**src/rtl/hog_cell_histogram.sv**
```systemverilog
// hog_cell_histogram
//   Accumulates one HOG cell. Each sample is a gradient magnitude plus an
//   integer-degree angle. The angle selects one of NBINS unsigned-angle bins,
//   each BIN_DEG wide. After CELL_PIX samples the finished histogram moves
//   to a one-deep output buffer with a valid/ready handshake, and the next
//   cell starts from zero.
//
// Ports
//   clk          rising-edge clock
//   rst_n        asynchronous active-low reset
//   clear        synchronous flush of partial cell and output buffer
//   in_valid     sample qualifier; accepted when in_valid && in_ready
//   in_ready     sample acceptance (low only when a cell end would be blocked)
//   magnitude    unsigned sample magnitude, MAG_W bits
//   angle        unsigned sample angle in degrees, ANG_W bits
//   hist_valid   a completed histogram is held
//   hist_ready   consumer acceptance of the held histogram
//   hist         held histogram, bin k at [k*ACC_W +: ACC_W]
//   hist_sat     some bin of the held histogram saturated
//   ang_err      held cell contained an out-of-range angle
module hog_cell_histogram #(
  parameter int MAG_W    = 14,
  parameter int ANG_W    = 9,
  parameter int ACC_W    = 18,
  parameter int NBINS    = 9,
  parameter int BIN_DEG  = 20,
  parameter int CELL_PIX = 64
) (
  input  logic                     clk,
  input  logic                     rst_n,
  input  logic                     clear,
  input  logic                     in_valid,
  output logic                     in_ready,
  input  logic [MAG_W-1:0]         magnitude,
  input  logic [ANG_W-1:0]         angle,
  output logic                     hist_valid,
  input  logic                     hist_ready,
  output logic [NBINS*ACC_W-1:0]   hist,
  output logic                     hist_sat,
  output logic                     ang_err
);

  localparam int CNT_W = (CELL_PIX > 1) ? $clog2(CELL_PIX) : 1;
  // One spare bit over the wider operand so the carry out is visible.
  localparam int SUM_W = ((ACC_W > MAG_W) ? ACC_W : MAG_W) + 1;
  localparam logic [CNT_W-1:0] LAST_PIX = CNT_W'(CELL_PIX - 1);
  localparam logic [SUM_W-1:0] ACC_MAX  = {{(SUM_W-ACC_W){1'b0}}, {ACC_W{1'b1}}};

  typedef enum logic {S_EMPTY, S_FULL} state_t;

  state_t                         r_state;
  state_t                         w_state_next;
  logic                           r_alive;
  logic [CNT_W-1:0]               r_cnt;
  logic [NBINS-1:0][ACC_W-1:0]    r_acc;
  logic                           r_sat;
  logic                           r_err;
  logic [NBINS*ACC_W-1:0]         r_hist;
  logic                           r_hist_sat;
  logic                           r_ang_err;

  logic [31:0]                    w_ang_ext;
  logic                           w_ang_zero;
  logic                           w_oor;
  logic [NBINS-1:0]               w_hit;
  logic [NBINS-1:0]               w_ovf;
  logic [NBINS-1:0][ACC_W-1:0]    w_acc_next;
  logic                           w_accept;
  logic                           w_cell_end;
  logic                           w_cell_sat;
  logic                           w_cell_err;

  // Angle widened to 32 bits so bin limits above 2^ANG_W compare correctly;
  // in that case w_oor is simply never true.
  assign w_ang_ext  = {{(32-ANG_W){1'b0}}, angle};
  assign w_ang_zero = (angle == '0);
  assign w_oor      = (w_ang_ext > 32'(NBINS*BIN_DEG));

  // A clear in the same cycle drops the sample.
  assign w_accept   = in_valid && in_ready && !clear;
  assign w_cell_end = w_accept && (r_cnt == LAST_PIX);

  // Bin k covers (k*BIN_DEG, (k+1)*BIN_DEG]; 0 degrees folds onto 180,
  // so it goes to the last bin. Pure range compares, no divider.
  generate
    for (genvar gi = 0; gi < NBINS; gi++) begin : g_bin
      logic             w_in_range;
      logic [SUM_W-1:0] w_sum;

      assign w_in_range = (w_ang_ext > 32'(gi*BIN_DEG)) &&
                          (w_ang_ext <= 32'((gi+1)*BIN_DEG));
      if (gi == NBINS-1) begin : g_last
        assign w_hit[gi] = w_in_range || w_ang_zero;
      end else begin : g_mid
        assign w_hit[gi] = w_in_range;
      end

      assign w_sum = SUM_W'(r_acc[gi]) +
                     ((w_accept && w_hit[gi]) ? SUM_W'(magnitude) : '0);
      assign w_ovf[gi]      = (w_sum > ACC_MAX);
      assign w_acc_next[gi] = w_ovf[gi] ? {ACC_W{1'b1}} : w_sum[ACC_W-1:0];
    end
  endgenerate

  // Flags include the sample being accepted so the cell-end snapshot is complete.
  assign w_cell_sat = r_sat | (|w_ovf);
  assign w_cell_err = r_err | (w_accept && w_oor);

  // Cell accumulation state
  always_ff @(posedge clk or negedge rst_n) begin
    if (!rst_n) begin
      r_cnt <= '0;
      r_acc <= '0;
      r_sat <= 1'b0;
      r_err <= 1'b0;
    end else if (clear || w_cell_end) begin
      r_cnt <= '0;
      r_acc <= '0;
      r_sat <= 1'b0;
      r_err <= 1'b0;
    end else if (w_accept) begin
      r_cnt <= r_cnt + CNT_W'(1);
      r_acc <= w_acc_next;
      r_sat <= w_cell_sat;
      r_err <= w_cell_err;
    end
  end

  // Output buffer
  always_ff @(posedge clk or negedge rst_n) begin
    if (!rst_n) begin
      r_hist     <= '0;
      r_hist_sat <= 1'b0;
      r_ang_err  <= 1'b0;
    end else if (clear) begin
      r_hist     <= '0;
      r_hist_sat <= 1'b0;
      r_ang_err  <= 1'b0;
    end else if (w_cell_end) begin
      r_hist     <= w_acc_next;
      r_hist_sat <= w_cell_sat;
      r_ang_err  <= w_cell_err;
    end
  end

  // Output-buffer FSM
  always_ff @(posedge clk or negedge rst_n) begin
    if (!rst_n) begin
      r_state <= S_EMPTY;
    end else begin
      r_state <= w_state_next;
    end
  end

  always_comb begin
    w_state_next = r_state;
    case (r_state)
      S_EMPTY: begin
        if (w_cell_end) w_state_next = S_FULL;
      end
      S_FULL: begin
        // A cell end while FULL only gets through when hist_ready is high,
        // so the old buffer is consumed in the same cycle it is reloaded.
        if (w_cell_end)      w_state_next = S_FULL;
        else if (hist_ready) w_state_next = S_EMPTY;
      end
      default: w_state_next = S_EMPTY;
    endcase
    if (clear) w_state_next = S_EMPTY;
  end

  // Keeps in_ready low while reset is asserted and for the first edge after it.
  always_ff @(posedge clk or negedge rst_n) begin
    if (!rst_n) r_alive <= 1'b0;
    else        r_alive <= 1'b1;
  end

  // Stall only when this sample would end a cell while the buffer is still owned.
  assign in_ready   = r_alive &&
                      !((r_cnt == LAST_PIX) && (r_state == S_FULL) && !hist_ready);
  assign hist_valid = (r_state == S_FULL);
  assign hist       = r_hist;
  assign hist_sat   = r_hist_sat;
  assign ang_err    = r_ang_err;

endmodule

```
**config.mk**
```make
export PLATFORM = ihp-sg13g2
export DESIGN_NAME = hog_cell_histogram
export DESIGN_NICKNAME = d
export VERILOG_FILES = /design/src/rtl/hog_cell_histogram.sv
export SDC_FILE = /design/constraint.sdc
export NUM_CORES = 1
export LEC_CHECK = 0
export ABC_CLOCK_PERIOD_IN_PS = 2750
export BUFFER_PORTS_ARGS = -buffer_cell sg13g2_buf_2
export CAP_MARGIN = 30
export CORE_ASPECT_RATIO = 0.75
export CORE_UTILIZATION = 50
export DETAILED_ROUTE_END_ITERATION = 6
export PLACE_DENSITY_LB_ADDON = 0.08
export SLEW_MARGIN = 20
export SYNTH_ARGS = -nofsm -noshare
export SYNTH_HDL_FRONTEND = slang
export SYNTH_SLANG_ARGS = --single-unit
```
**constraint.sdc**
```tcl
create_clock -name clk -period 2.75 [get_ports clk]
set_input_delay 0.55 -clock clk [delete_from_list [all_inputs] [get_ports clk]]
set_output_delay 0.55 -clock clk [all_outputs]
set_load 0.005 [all_outputs]
```
[Word-level counts from Yosys, hierarchy flattened]
Cells that the tools add are included.
Cells by class
  equality and inequality tests: 1
  $add $sub $neg: 10
  bitwise gates (word level): 3
  magnitude comparators: 28
  multiplexer cells: 37
  reductions and logical operators: 34
Operator list (count)
  $mux W162: 4
  $add A18 B14 Y19: 9
  $gt A19 B18 Y1 const B: 9
  $mux W18: 9
  $mux W14: 9
  $gt A9 B7 Y1 const B: 3
  $gt A9 B8 Y1 const B: 3
  $le A9 B7 Y1 const B: 3
  $le A9 B8 Y1 const B: 3
  $logic_and A1 B1 Y1: 25
  $gt A9 B6 Y1 const B: 2
  $le A9 B6 Y1 const B: 2
  $mux W1: 12
  $mux W6: 2
  $gt A9 B1 Y1 const B: 1
  $gt A9 B5 Y1 const B: 1
  $le A9 B5 Y1 const B: 1
  $logic_not A9 Y1: 1
  $reduce_or A9 Y1: 1
  $add A6 B1 Y6 const B: 1
  $eq A6 B6 Y1 const B: 1
  $reduce_bool A2 Y1: 2
  $logic_not A1 Y1: 3
  $logic_or A1 B1 Y1: 2
  3 further kinds: 4
Storage, ports and cells
  input port bits: 28
  flip-flop bits (word level): 336
  word-level logic and storage cells: 130
  output and inout bits: 166

[Logic depth before layout (Yosys ltp)]
Gate-level depths: netlist of run 1.
  depth in word-level cells: 15
  gate-level depth with buffers: 22
  depth with buffers taken out: 13

[Worst setup path before layout of run 1]
No wires, ideal clock.
  kind: input port to flip-flop
  start: in angle[8]
  end: reg r_acc[161] (netlist bit)
  buffers on the path: 8
  arrival: 2.593 ns
  library setup time: 0.117 ns
  stages on the path: 21
  data required time: 2.633 ns
  path slack: 0.040 ns
  cells stage by stage: buf_4 -> nand2b_2 -> or4_1 -> o21ai_1 -> buf_2 -> and3_1 -> buf_4 -> nand3_1 -> buf_4 -> a221oi_1 -> buf_2 -> o21ai_1 -> nand3_1 -> buf_8 -> nand3_1 -> a21oi_2 -> buf_8 -> nand3_1 -> buf_2 -> o21ai_1 -> and2_1
Between the ends
  word-level cells in the longest chain between the ends: 10
  elaborated cells between the ends (all ways): 12
  those cells by class: add/sub: 1; order compare: 3; mux: 4; reduce/logical: 4
Ends and longest elaborated chain
  start: declaration: RTL line 35  | input logic [ANG_W-1:0] angle,
  $gt A9 B8 Y1 / $le A9 B8 Y1 (equally long branches): RTL line 90, 91
  $logic_and A1 B1 Y1: RTL line 90  | assign w_in_range = (w_ang_ext > 32'(gi*BIN_DEG)) &&
  $logic_or A1 B1 Y1 (*): RTL line 93  | assign w_hit[gi] = w_in_range || w_ang_zero;
  $logic_and A1 B1 Y1 (*): RTL line 99  | ((w_accept && w_hit[gi]) ? SUM_W'(magnitude) : '0);
  $mux W14 (*): RTL line 99
  $add A18 B14 Y19 (*): RTL line 98  | assign w_sum = SUM_W'(r_acc[gi]) +
  $gt A19 B18 Y1: RTL line 100  | assign w_ovf[gi] = (w_sum > ACC_MAX);
  $mux W18 (*): RTL line 101  | assign w_acc_next[gi] = w_ovf[gi] ? {ACC_W{1'b1}} : w_sum[ACC_W-1:0];
  $mux W162 (*): RTL line 121  | end else if (w_accept) begin
  $mux W162 (*): RTL line 116  | end else if (clear || w_cell_end) begin
  end signal: assignment: RTL line 123  | r_acc <= w_acc_next;
  end: declaration: RTL line 55  | logic [NBINS-1:0][ACC_W-1:0] r_acc;
Mark *: on every way between the ends. The rest lies on a longest branch, timed or not. The select of a mux whose other input is x is not followed.
A chain may end at the register's enable or synchronous reset.

[Final worst setup path of run 1]
  start: in angle[2]
  end: reg r_hist[64] (netlist: hist[64])
Between the ends
  word-level cells in the longest chain between the ends: 9
  elaborated cells between the ends (all ways): 10
  those cells by class: add/sub: 1; order compare: 3; mux: 4; reduce/logical: 2
Ends and longest elaborated chain
  $gt A9 B6 Y1 / $le A9 B7 Y1 (equally long branches): RTL line 90, 91
  $logic_and A1 B1 Y1 (*): RTL line 90
  $logic_and A1 B1 Y1 (*): RTL line 99
  $mux W14 (*): RTL line 99
  $add A18 B14 Y19 (*): RTL line 98
  $gt A19 B18 Y1: RTL line 100
  $mux W18 (*): RTL line 101
  $mux W162 (*): RTL line 139  | end else if (w_cell_end) begin
  $mux W162 (*): RTL line 135  | end else if (clear) begin
  end signal: assignment: RTL line 140  | r_hist <= w_acc_next;
  end: declaration: RTL line 58  | logic [NBINS*ACC_W-1:0] r_hist;
Marked as above.

==> results of run 1 <==
## Yosys cell counts (all sizes together)
master and number:
a21oi 264, nand3 91, or3 11, nand2 369, nand4 30, xor2 35, or2 36, dfrbpq 336
a221oi 49, a21o 103, mux2 10, nand3b 63, and4 9, and2 67, nand2b 59, nor2 287
a22oi 70, nor4 34, or4 12, xnor2 181, nor3 60, o21ai 474, inv 130, and3 30
nor2b 36, buf 441, tiehi 1
## worst max-delay path by stage
stage / start / to / slack, ps / cells after the start
3_3_place_gp: hist_ready / r_acc[54]$_DFFE_PN0P_ / -440 / 17
2_1_floorplan: angle[8] / r_acc[161]$_DFFE_PN0P_ / 40 / 21
3_5_place_dp: hist_ready / r_acc[54]$_DFFE_PN0P_ / -490 / 17
6_report: angle[2] / hist[64]$_DFFE_PN0P_ / 40 / 19
4_1_cts: angle[1] / r_acc[54]$_DFFE_PN0P_ / 100 / 17
5_1_grt: angle[0] / r_acc[67]$_DFFE_PN0P_ / -40 / 17
## what timing repair did
action                                  in CTS  in global routing
pin swaps                                    1                 28
hold buffers                                 0                  0
setup buffers                                3                 13
gates resized for setup                      0                 22
endpoints found under the setup margin      21                 93
endpoints found under the hold margin        0                  0
## through the flow
| step | TNS [ps] | area (um^2) | utilization, % | setup WS (ps) |
|---|---|---|---|---|
| after floorplan | 0 | 44500 | - | 40.0 |
| after global placement | -19470 | 48700 | 56.0 | -436 |
| after detailed placement | -26020 | 48700 | 56.0 | -495 |
| after CTS | 0 | 51300 | 59.0 | 96.1 |
| after global routing | -288 | 51600 | 59.3 | -40.6 |
| final | 0 | 51600 | 59.3 | 38.9 |
## flip-flops by register name, summed over array words and instances (netlist names)
| name | flops |
|---|---|
| r_acc | 162 |
| hist_valid | 1 |
| r_cnt | 6 |
| ang_err | 1 |
| r_err | 1 |
| hist_sat | 1 |
| hist | 162 |
| r_sat | 1 |
| r_alive | 1 |
## logic make-up (layout without fill, tap and decap cells)
logic type | Yosys count | after routing | share of synthesized area, %
AND/OR/NAND/NOR | 1194 | 1194 | 23.5
AO/OA/AOI/OAI | 960 | 960 | 21.4
buffers and inverters | 571 | 1147 | 10.5
flip-flops | 336 | 336 | 37.0
XOR/XNOR | 216 | 216 | 7.05
multiplexers | 10 | 10 | 0.408
other | 1 | 1 | 0.0163
## final cells by class
cell class	instances	area, um^2	share of cell area [%]
sequential	336	16500	31.9
inverter	130	719	1.39
timing repair buffer	960	8460	16.4
multi-input combinational	2380	23400	45.3
clock buffer	57	2590	5.01
tie	1	7.26	0.0141
## critical path: cells and delay by family
| family | cells | cell delay [ps] |
|---|---|---|
| compound gates | 7 | 900 |
| simple gates | 5 | 710 |
| buf+inv | 7 | 690 |
## power by group
group | internal, W | switching (W) | total (W)
Combinational | 0.000225 | 0.000454 | 0.000679
Sequential | 0.00662 | 0.00000443 | 0.00663
Clock | 0.00301 | 0.00159 | 0.00460
## per-layer routing
metal	GRT usage [%]	wire (um)
Metal2	32.1	57400
Metal3	23.3	55400
Metal4	0.722	7420
Metal5	0	156
==> reports/metrics.cfg, run 1 <==
[layout]
fin_cells=3864
layout.nets=3888
n_fill_cell=4854
mostFrequentLayoutCell=buf_1
n_antenna_cell=0
syn2layout_area_growth_pct=16.0
layout-drive-gt1-share_pct=12.1
final_cell_mix=buf_1, o21ai_1, nand2_1

[critical_path]
crit_path_max_fanout=5
start_kind=input port
cp.required_ps=2910
r2r_slack_ps=160
worst_ep_arrival_time_ps=2870
r2r_start=hist_valid$_DFF_PN0_
crit_slowest_cell=or4_1
worstSetupEndpointType=flip-flop
cpPeakStageDelay_ps=240
worstRegToRegCells=19
crit_type=input port to flip-flop
worstReg2RegEnd=r_acc[66]$_DFFE_PN0P_
crit_chain=buf_4, o21ai_1, or4_1, a221oi_1, buf_2, a221oi_1, buf_2, nor4_2, a21oi_2, a221oi_1, nor2b_2, o21ai_1, buf_1, nor2_2, buf_8, buf_1, buf_1, nor2_1, a22oi_1

[route]
drc=0
wl_um=120000
drtAntennaViolNets=0
via_count=25500
dr.first_iter.drc_count=1929
post_drt_wl_per_cell_um=31.2
dr.pass1.iters=6
via_per_inst=6.60

[placed_design]
io_buffer_count=193
place.gp.congestion=0.535
place_inst=3791
dpl.hpwl_um=97200

[min_path]
hold-path-endpoint=hist[59]$_DFFE_PN0P_
hold_start=hist[59]$_DFFE_PN0P_
worstHoldPathType=flip-flop to flip-flop
min_path_cells=2

[floorplanning]
dieHeight_um=293
row_count=67
ios=194
core_area_um2=87000
fp.dieW_um=379
dieArea_um2=111000
nWellTaps=0
initial_core_util_pct=51.1

[cts]
clk_latency_ps=290
cts_tree=done
htreeDepth=3
root_buffer=buf_16
cts_made_buffers=51
path_clk_slew_ps=20
clockBufferDepth=3
cts_sinks=336

[synthesis]
syn_nets=3316
ys_ff_latch=336
synth_area_um2=44500
ys.warnings.count=1
synth_cell_type_count=41
synth_top_area_share_pct=37.0
yosysSeqAreaShare_pct=37.0
syn_area_per_cell_um2=13.5
yosysTopAreaCell=dfrbpq_1
synth_cells=3288
yosys-top-cells-area=dfrbpq_1, o21ai_1, nand2_1, xnor2_1, buf_1

[sta]
slew_headroom_pct=79.4
finClkSkew_ps=9.54
grt_setup_unrepaired=true
clock.fmax_ghz=0.369
worst_pin_slew_ps=516
hold_violations=0
slew_violations=0
fin_crit_ps=2710
drv_fanout=0
finalCritPeriodShare_pct=98.6
holdWs_ps=280
finalSetupViolCount=0

[power]
powerDensity_nw_per_um2=231
power.leakage_nw=2490
p_total_w=0.0119
ir_drop_mv=8.28

[global_route]
gr-usage-all-layers_pct=13.8
grt_max_degree=9
grt_pass1_wl_um=181000
grt_pass1_vias=25000
grt.overflow.total=0
antenna_found_initial=0

[status]
status=complete, no violations

[flow_run]
drv_cap=0

Power figures use the tool's default switching activity.
==> run 2: changes to the inputs <==
Settings changed: SETUP_SLACK_MARGIN from default to 0.05.
==> run 2 against run 1 <==
- wire length rose by 0.96%
- clock-buffer cell count did not move
- utilization rose by 0.48 points
- die area did not move
- clock power barely moved
- critical path type unchanged
==> reports/metrics.cfg, run 2 (synthesized netlist as in run 1, its figures left out) <==
[status]
status=complete, no violations

[global_route]
grt.overflow.total=0  ; unchanged
antenna_found_initial=0  ; unchanged
gr-usage-all-layers_pct=13.8  ; -0.053 points
grt_max_degree=9  ; unchanged
grt_pass1_wl_um=179000  ; -0.77%
grt_pass1_vias=24700  ; -1.2%

[layout]
mostFrequentLayoutCell=buf_1
n_antenna_cell=0  ; unchanged
final_cell_mix=buf_1, o21ai_1, nand2_1
syn2layout_area_growth_pct=17.0
design_area_um2=52000  ; +0.82%
n_fill_cell=4768  ; -1.8%
fin_cells=3884  ; +0.52%
layout-drive-gt1-share_pct=12.9  ; +0.84 points
layout.nets=3908  ; +0.51%

[route]
dr.pass1.iters=5  ; -1
drc=0  ; unchanged
post_drt_wl_per_cell_um=31.3  ; +0.44%
wl_metal4_um=8710  ; +17%
via_count=25700  ; +0.58%
drtAntennaViolNets=0  ; unchanged
dr.first_iter.drc_count=2074  ; +7.5%
route.metal3.wl_um=55300  ; -0.29%
wl_um=122000  ; +0.96%
via_per_inst=6.61  ; about the same
wirelength_metal2_um=56900  ; -0.84%

[critical_path]
critPathBufInv=5  ; -2
cpPeakStageDelay_ps=220  ; -20 ps
crit_slowest_cell=a221oi_1
crit_path_max_fanout=4  ; -1
worstSetupEndpointType=flip-flop
start_kind=input port
crit_chain=buf_8, nor4_2, o21ai_1, a221oi_1, a221oi_1, buf_1, nor4_2, a21oi_2, a221oi_1, nor2b_2, o21ai_1, buf_2, nor2_2, buf_1, buf_1, nor2_1, a22oi_1
crit_type=input port to flip-flop
worst_ep_arrival_time_ps=2850  ; -20 ps
worstRegToRegCells=18  ; -1
cp_num_cells=17  ; -2
cp.required_ps=2910  ; about the same
path_delay_family=compound AO/OA/AOI/OAI gates
r2r_slack_ps=150  ; about the same

[flow_run]
drv_cap=0  ; unchanged

[power]
powerDensity_nw_per_um2=229  ; -0.83%
ir_drop_mv=15.5  ; +87%
power.leakage_nw=2490  ; -0.12%

[sta]
hold_violations=0  ; unchanged
worst_pin_slew_ps=581  ; +65.3 ps
fin_crit_ps=2690  ; -17.2 ps
finalSetupViolCount=0  ; unchanged
setup_tns_ps=0  ; unchanged
slew_violations=0  ; unchanged
drv_fanout=0  ; unchanged
clock.fmax_ghz=0.371  ; +0.64%
finalCritPeriodShare_pct=98.0  ; -0.62 points
grt_setup_unrepaired=true
slew_headroom_pct=76.8  ; -2.6 points
finClkSkew_ps=10.2  ; +0.624 ps

[cts]
ctsHoldBuffers=0  ; unchanged
clk_latency_ps=290  ; about the same
path_clk_slew_ps=30  ; about the same
cts_tree=done
htreeDepth=3  ; unchanged
cts_made_buffers=51  ; unchanged
clockBufferDepth=3  ; unchanged
cts_sinks=336  ; unchanged
root_buffer=buf_16

[floorplanning]
nWellTaps=0  ; unchanged
ios=194  ; unchanged
dieArea_um2=111000  ; unchanged
fp.dieW_um=379  ; unchanged
dieHeight_um=293  ; unchanged
initial_core_util_pct=51.1  ; unchanged
row_count=67  ; unchanged
core_area_um2=87000  ; unchanged

[placed_design]
io_buffer_count=193  ; unchanged
dpl.hpwl_um=97300  ; +0.19%
place.gp.congestion=0.538  ; +0.54%
place_inst=3780  ; -0.29%
place_area_um2=48600  ; -0.21%

[min_path]
min_path_cells=2  ; unchanged
worstHoldPathType=flip-flop to flip-flop

run 2: layout make-up:
type / count / area (um^2) / share of cell area (%)
multi-input cells: 2380 / 23400 / 45.1
flip-flops and latches: 336 / 16500 / 31.7
repair buffers: 980 / 8770 / 16.9
clock buffers: 57 / 2590 / 4.97
inverters: 130 / 722 / 1.39
tie cells: 1 / 7.26 / 0.0140
run 2: timing repair:
item                                    CTS  global route
endpoints found under the setup margin   27           134
resized for setup                         0            73
pin swaps                                 3            71
setup buffers                             3            47
run 2: per-stage QoR:
step | utilization (%) | power (W) | hold WS [ps] | setup slack (ps)
global route | 59.7 | 0.0122 | 292 | -18.3
detailed placement | 55.9 | 0.00734 | 276 | -441
floorplan | - | 0.00702 | 260 | 52.9
CTS | 58.9 | 0.0119 | 283 | 64.2
global placement | 55.9 | 0.00733 | 272 | -328
finish | 59.7 | 0.0119 | 281 | 56.1
run 2: report_power, final:
| group | total (W) | internal (W) | switching [W] |
|---|---|---|---|
| clock | 0.00459 | 0.00301 | 0.00157 |
| sequential | 0.00663 | 0.00662 | 0.00000470 |
| combinational | 0.000693 | 0.000237 | 0.000455 |
| total | 0.0119 | 0.00987 | 0.00203 |
run 2: worst reg2reg max path: cells and delay by family, from the launching register on:
family	cells	stage delay [ps]
flops	1	220
buf+inv	5	630
compound gates	5	690
simple gates	8	960
run 2: routing by layer:
layer / vias up / track usage, % / share of wire (%)
Metal4: 38 / 0.957 / 7.2
Metal5: - / 0.0923 / 0.54
Metal1: 12500 / - / -
Metal3: 1160 / 23.1 / 45
Metal2: 12000 / 31.8 / 47
run 2: path summary, 6_finish.rpt:
check	end	startpoint
max	hist[64]$_DFFE_PN0P_	angle[3]
min	hist[39]$_DFFE_PN0P_	hist[39]$_DFFE_PN0P_
max reg2reg	r_acc[87]$_DFFE_PN0P_	r_cnt[0]$_DFFE_PN0P_
min reg2reg	hist[39]$_DFFE_PN0P_	hist[39]$_DFFE_PN0P_
max in group asynchronous	r_acc[17]$_DFFE_PN0P_	rst_n
min in group asynchronous	r_acc[156]$_DFFE_PN0P_	rst_n
==> run 3: changes to the inputs <==
Settings changed: CORE_MARGIN from default to 30, PLACE_DENSITY from default to 0.69, PLACE_DENSITY_LB_ADDON 0.08 to default.
==> run 3 against run 2 <==
- the run now ends with setup timing unresolved
- via count increased by 1.9%
- sequential cell count stayed put
- power grew 0.12%
- wire length up 2.0%
==> reports/metrics.cfg, run 3 (synthesized netlist as in run 1, its figures left out) <==
[sta]
hold_violations=0  ; unchanged
slew_violations=0  ; unchanged
worst_slack_ps=-1.63  ; -57.7 ps
slew_headroom_pct=74.7  ; -2.1 points
finalSetupViolCount=1  ; +1
drv_fanout=0  ; unchanged
fin_crit_ps=2750  ; +57.7 ps
finalCritPeriodShare_pct=100  ; +2.1 points
worst_pin_slew_ps=635  ; +53.8 ps
clock.fmax_ghz=0.363  ; -2.1%
holdWs_ps=281  ; -0.884 ps
grt_setup_unrepaired=true
finClkSkew_ps=12.1  ; +1.94 ps

[flow_run]
drv_cap=0  ; unchanged

[critical_path]
worstSetupEndpointType=flip-flop
r2r_slack_ps=80  ; -70 ps
crit_type=input port to flip-flop
cp.required_ps=2910  ; about the same
worst_ep_arrival_time_ps=2910  ; +60 ps
start_kind=input port
crit_path_max_fanout=8  ; +4

[power]
ir_drop_mv=5.97  ; -62%
power.clock.fraction_pct=38.6  ; about the same
internal_power_w=0.00988  ; about the same
powerDensity_nw_per_um2=230  ; +0.34%
pwr-share-comb_pct=5.8  ; about the same
power.leakage_nw=2580  ; +3.8%
swShare_pct=17.1  ; +0.070 points
p_total_w=0.0119  ; +0.12%
net-switching-power_w=0.00204  ; +0.53%
seq_power_share_pct=55.6  ; about the same

[cts]
root_buffer=buf_16
cts_sinks=336  ; unchanged
cts_tree=done
clockBufferDepth=3  ; unchanged
clk_latency_ps=290  ; about the same
cts_made_buffers=51  ; unchanged
htreeDepth=3  ; unchanged
path_clk_slew_ps=20  ; about the same

[floorplanning]
row_count=68  ; +1.5%
initial_core_util_pct=50.3  ; -0.75 points
core_area_um2=88300  ; +1.5%
dieHeight_um=318  ; +8.5%
ios=194  ; unchanged
fp.dieW_um=404  ; +6.6%
nWellTaps=0  ; unchanged
dieArea_um2=129000  ; +16%

[layout]
final_cell_mix=buf_1, o21ai_1, nand2_1
fin_cells=3879  ; -0.13%
n_fill_cell=4818  ; +1.0%
layout-drive-gt1-share_pct=12.7  ; -0.16 points
multi_input_area_um2=23500  ; +0.16%
design_area_um2=51900  ; -0.21%
seqCellArea_um2=16500  ; about the same
n_antenna_cell=0  ; unchanged
layout.nets=3903  ; -0.13%
mostFrequentLayoutCell=buf_1
syn2layout_area_growth_pct=16.7

[global_route]
grt_pass1_wl_um=182000  ; +1.4%
antenna_found_initial=0  ; unchanged
gr-usage-all-layers_pct=11.9  ; -1.8 points
grt_max_degree=9  ; unchanged
grt_pass1_vias=24700  ; +0.28%
grt.overflow.total=0  ; unchanged

[min_path]
worstHoldPathType=flip-flop to flip-flop

[route]
dr.pass1.iters=5  ; unchanged
dr.first_iter.drc_count=1887  ; -9.0%
via_count=26200  ; +1.9%
drtAntennaViolNets=0  ; unchanged
wirelength_metal2_um=58100  ; +2.0%
via_per_inst=6.74  ; +2.1%
post_drt_wl_per_cell_um=32.0  ; +2.1%
route.metal3.wl_um=55300  ; about the same
drc=0  ; unchanged
wl_metal4_um=10100  ; +16%
wl_um=124000  ; +2.0%

[placed_design]
place_area_um2=48500  ; -0.23%
place_inst=3769  ; -0.29%
place_ws_ps=-305  ; +135 ps
io_buffer_count=193  ; unchanged
dpl.hpwl_um=99900  ; +2.6%
place.gp.congestion=0.564  ; +4.8%

[status]
status=finished, violations left
violations=setup timing

[run 3: changes by cell type in the layout (fill, tap and decap cells not counted), moves of 3 or more]
cell    delta
nor4_2     +7
nor2_2     -4
buf_1      -3
nor4_1     -7
buf_16     -3
nor2_1     +4
[run 3: path summary, 6_finish.rpt]
kind / startpoint / end / depth (start not counted)
setup / recovery: angle[1] / hist[85]$_DFFE_PN0P_ / 18
hold / removal: hist[41]$_DFFE_PN0P_ / hist[41]$_DFFE_PN0P_ / 2
setup reg to reg: r_cnt[3]$_DFFE_PN0P_ / hist_sat$_DFFE_PN0P_ / 20
hold reg to reg: hist[41]$_DFFE_PN0P_ / hist[41]$_DFFE_PN0P_ / 2
max in group asynchronous: rst_n / hist[69]$_DFFE_PN0P_ / 5
min in group asynchronous: rst_n / hist[129]$_DFFE_PN0P_ / 2
[run 3: final cells by class]
cell class / instances / area share [%]
clock buffer: 57 / 4.98
inverter: 130 / 1.39
multi-input combinational: 2380 / 45.3
sequential: 336 / 31.7
tie: 1 / 0.0140
timing repair buffer: 975 / 16.6
[run 3: layer usage]
| layer | GRT usage, % | up-vias | part of all wire [%] |
|---|---|---|---|
| Metal3 | 19.5 | 1449 | 45 |
| Metal2 | 28.0 | 12200 | 47 |
| Metal1 | - | 12500 | - |
| Metal5 | 0.162 | - | 0.45 |
| Metal4 | 0.951 | 31 | 8.1 |
[run 3: metrics by stage]
| step | setup TNS [ps] | utilization [%] |
|---|---|---|
| 6_report | -1.63 | 58.7 |
| 5_1_grt | -66.2 | 58.7 |
| 4_1_cts | 0 | 57.9 |
| 3_5_place_dp | -25330 | 54.9 |
| 3_3_place_gp | -12820 | 54.9 |
| 2_1_floorplan | 0 | - |
[run 3: timing repair]
| item | 4_1_cts | 5_1_grt |
|---|---|---|
| setup buffers | 2 | 51 |
| hold buffers | 0 | 0 |
| pin swaps | 2 | 82 |
| gates resized for setup | 0 | 75 |
| endpoints found under the setup margin | 2 | 183 |
[run 3: critical path: stages]
cell and delay [ps]:
buf_2 90, o21ai_1 150, buf_1 110, buf_2 100, and3_1 180, a21oi_2 130, nor4_2 190, a221oi_1 110
buf_2 120, nor4_1 180, a221oi_1 90, nand2b_2 150, buf_4 110, a221oi_1 210, nor4_2 100, a21o_1 120
a221oi_1 130, o21ai_1 100
[run 3: power by group through the flow]
stage | Sequential, W | Combinational (W) | Clock [W]
floorplan | 0.00668 | 0.000338 | 0
global placement | 0.00668 | 0.000643 | 0
detailed placement | 0.00668 | 0.000660 | 0
CTS | 0.00663 | 0.000663 | 0.00461
global route | 0.00663 | 0.000745 | 0.00478
finish | 0.00663 | 0.000695 | 0.00460
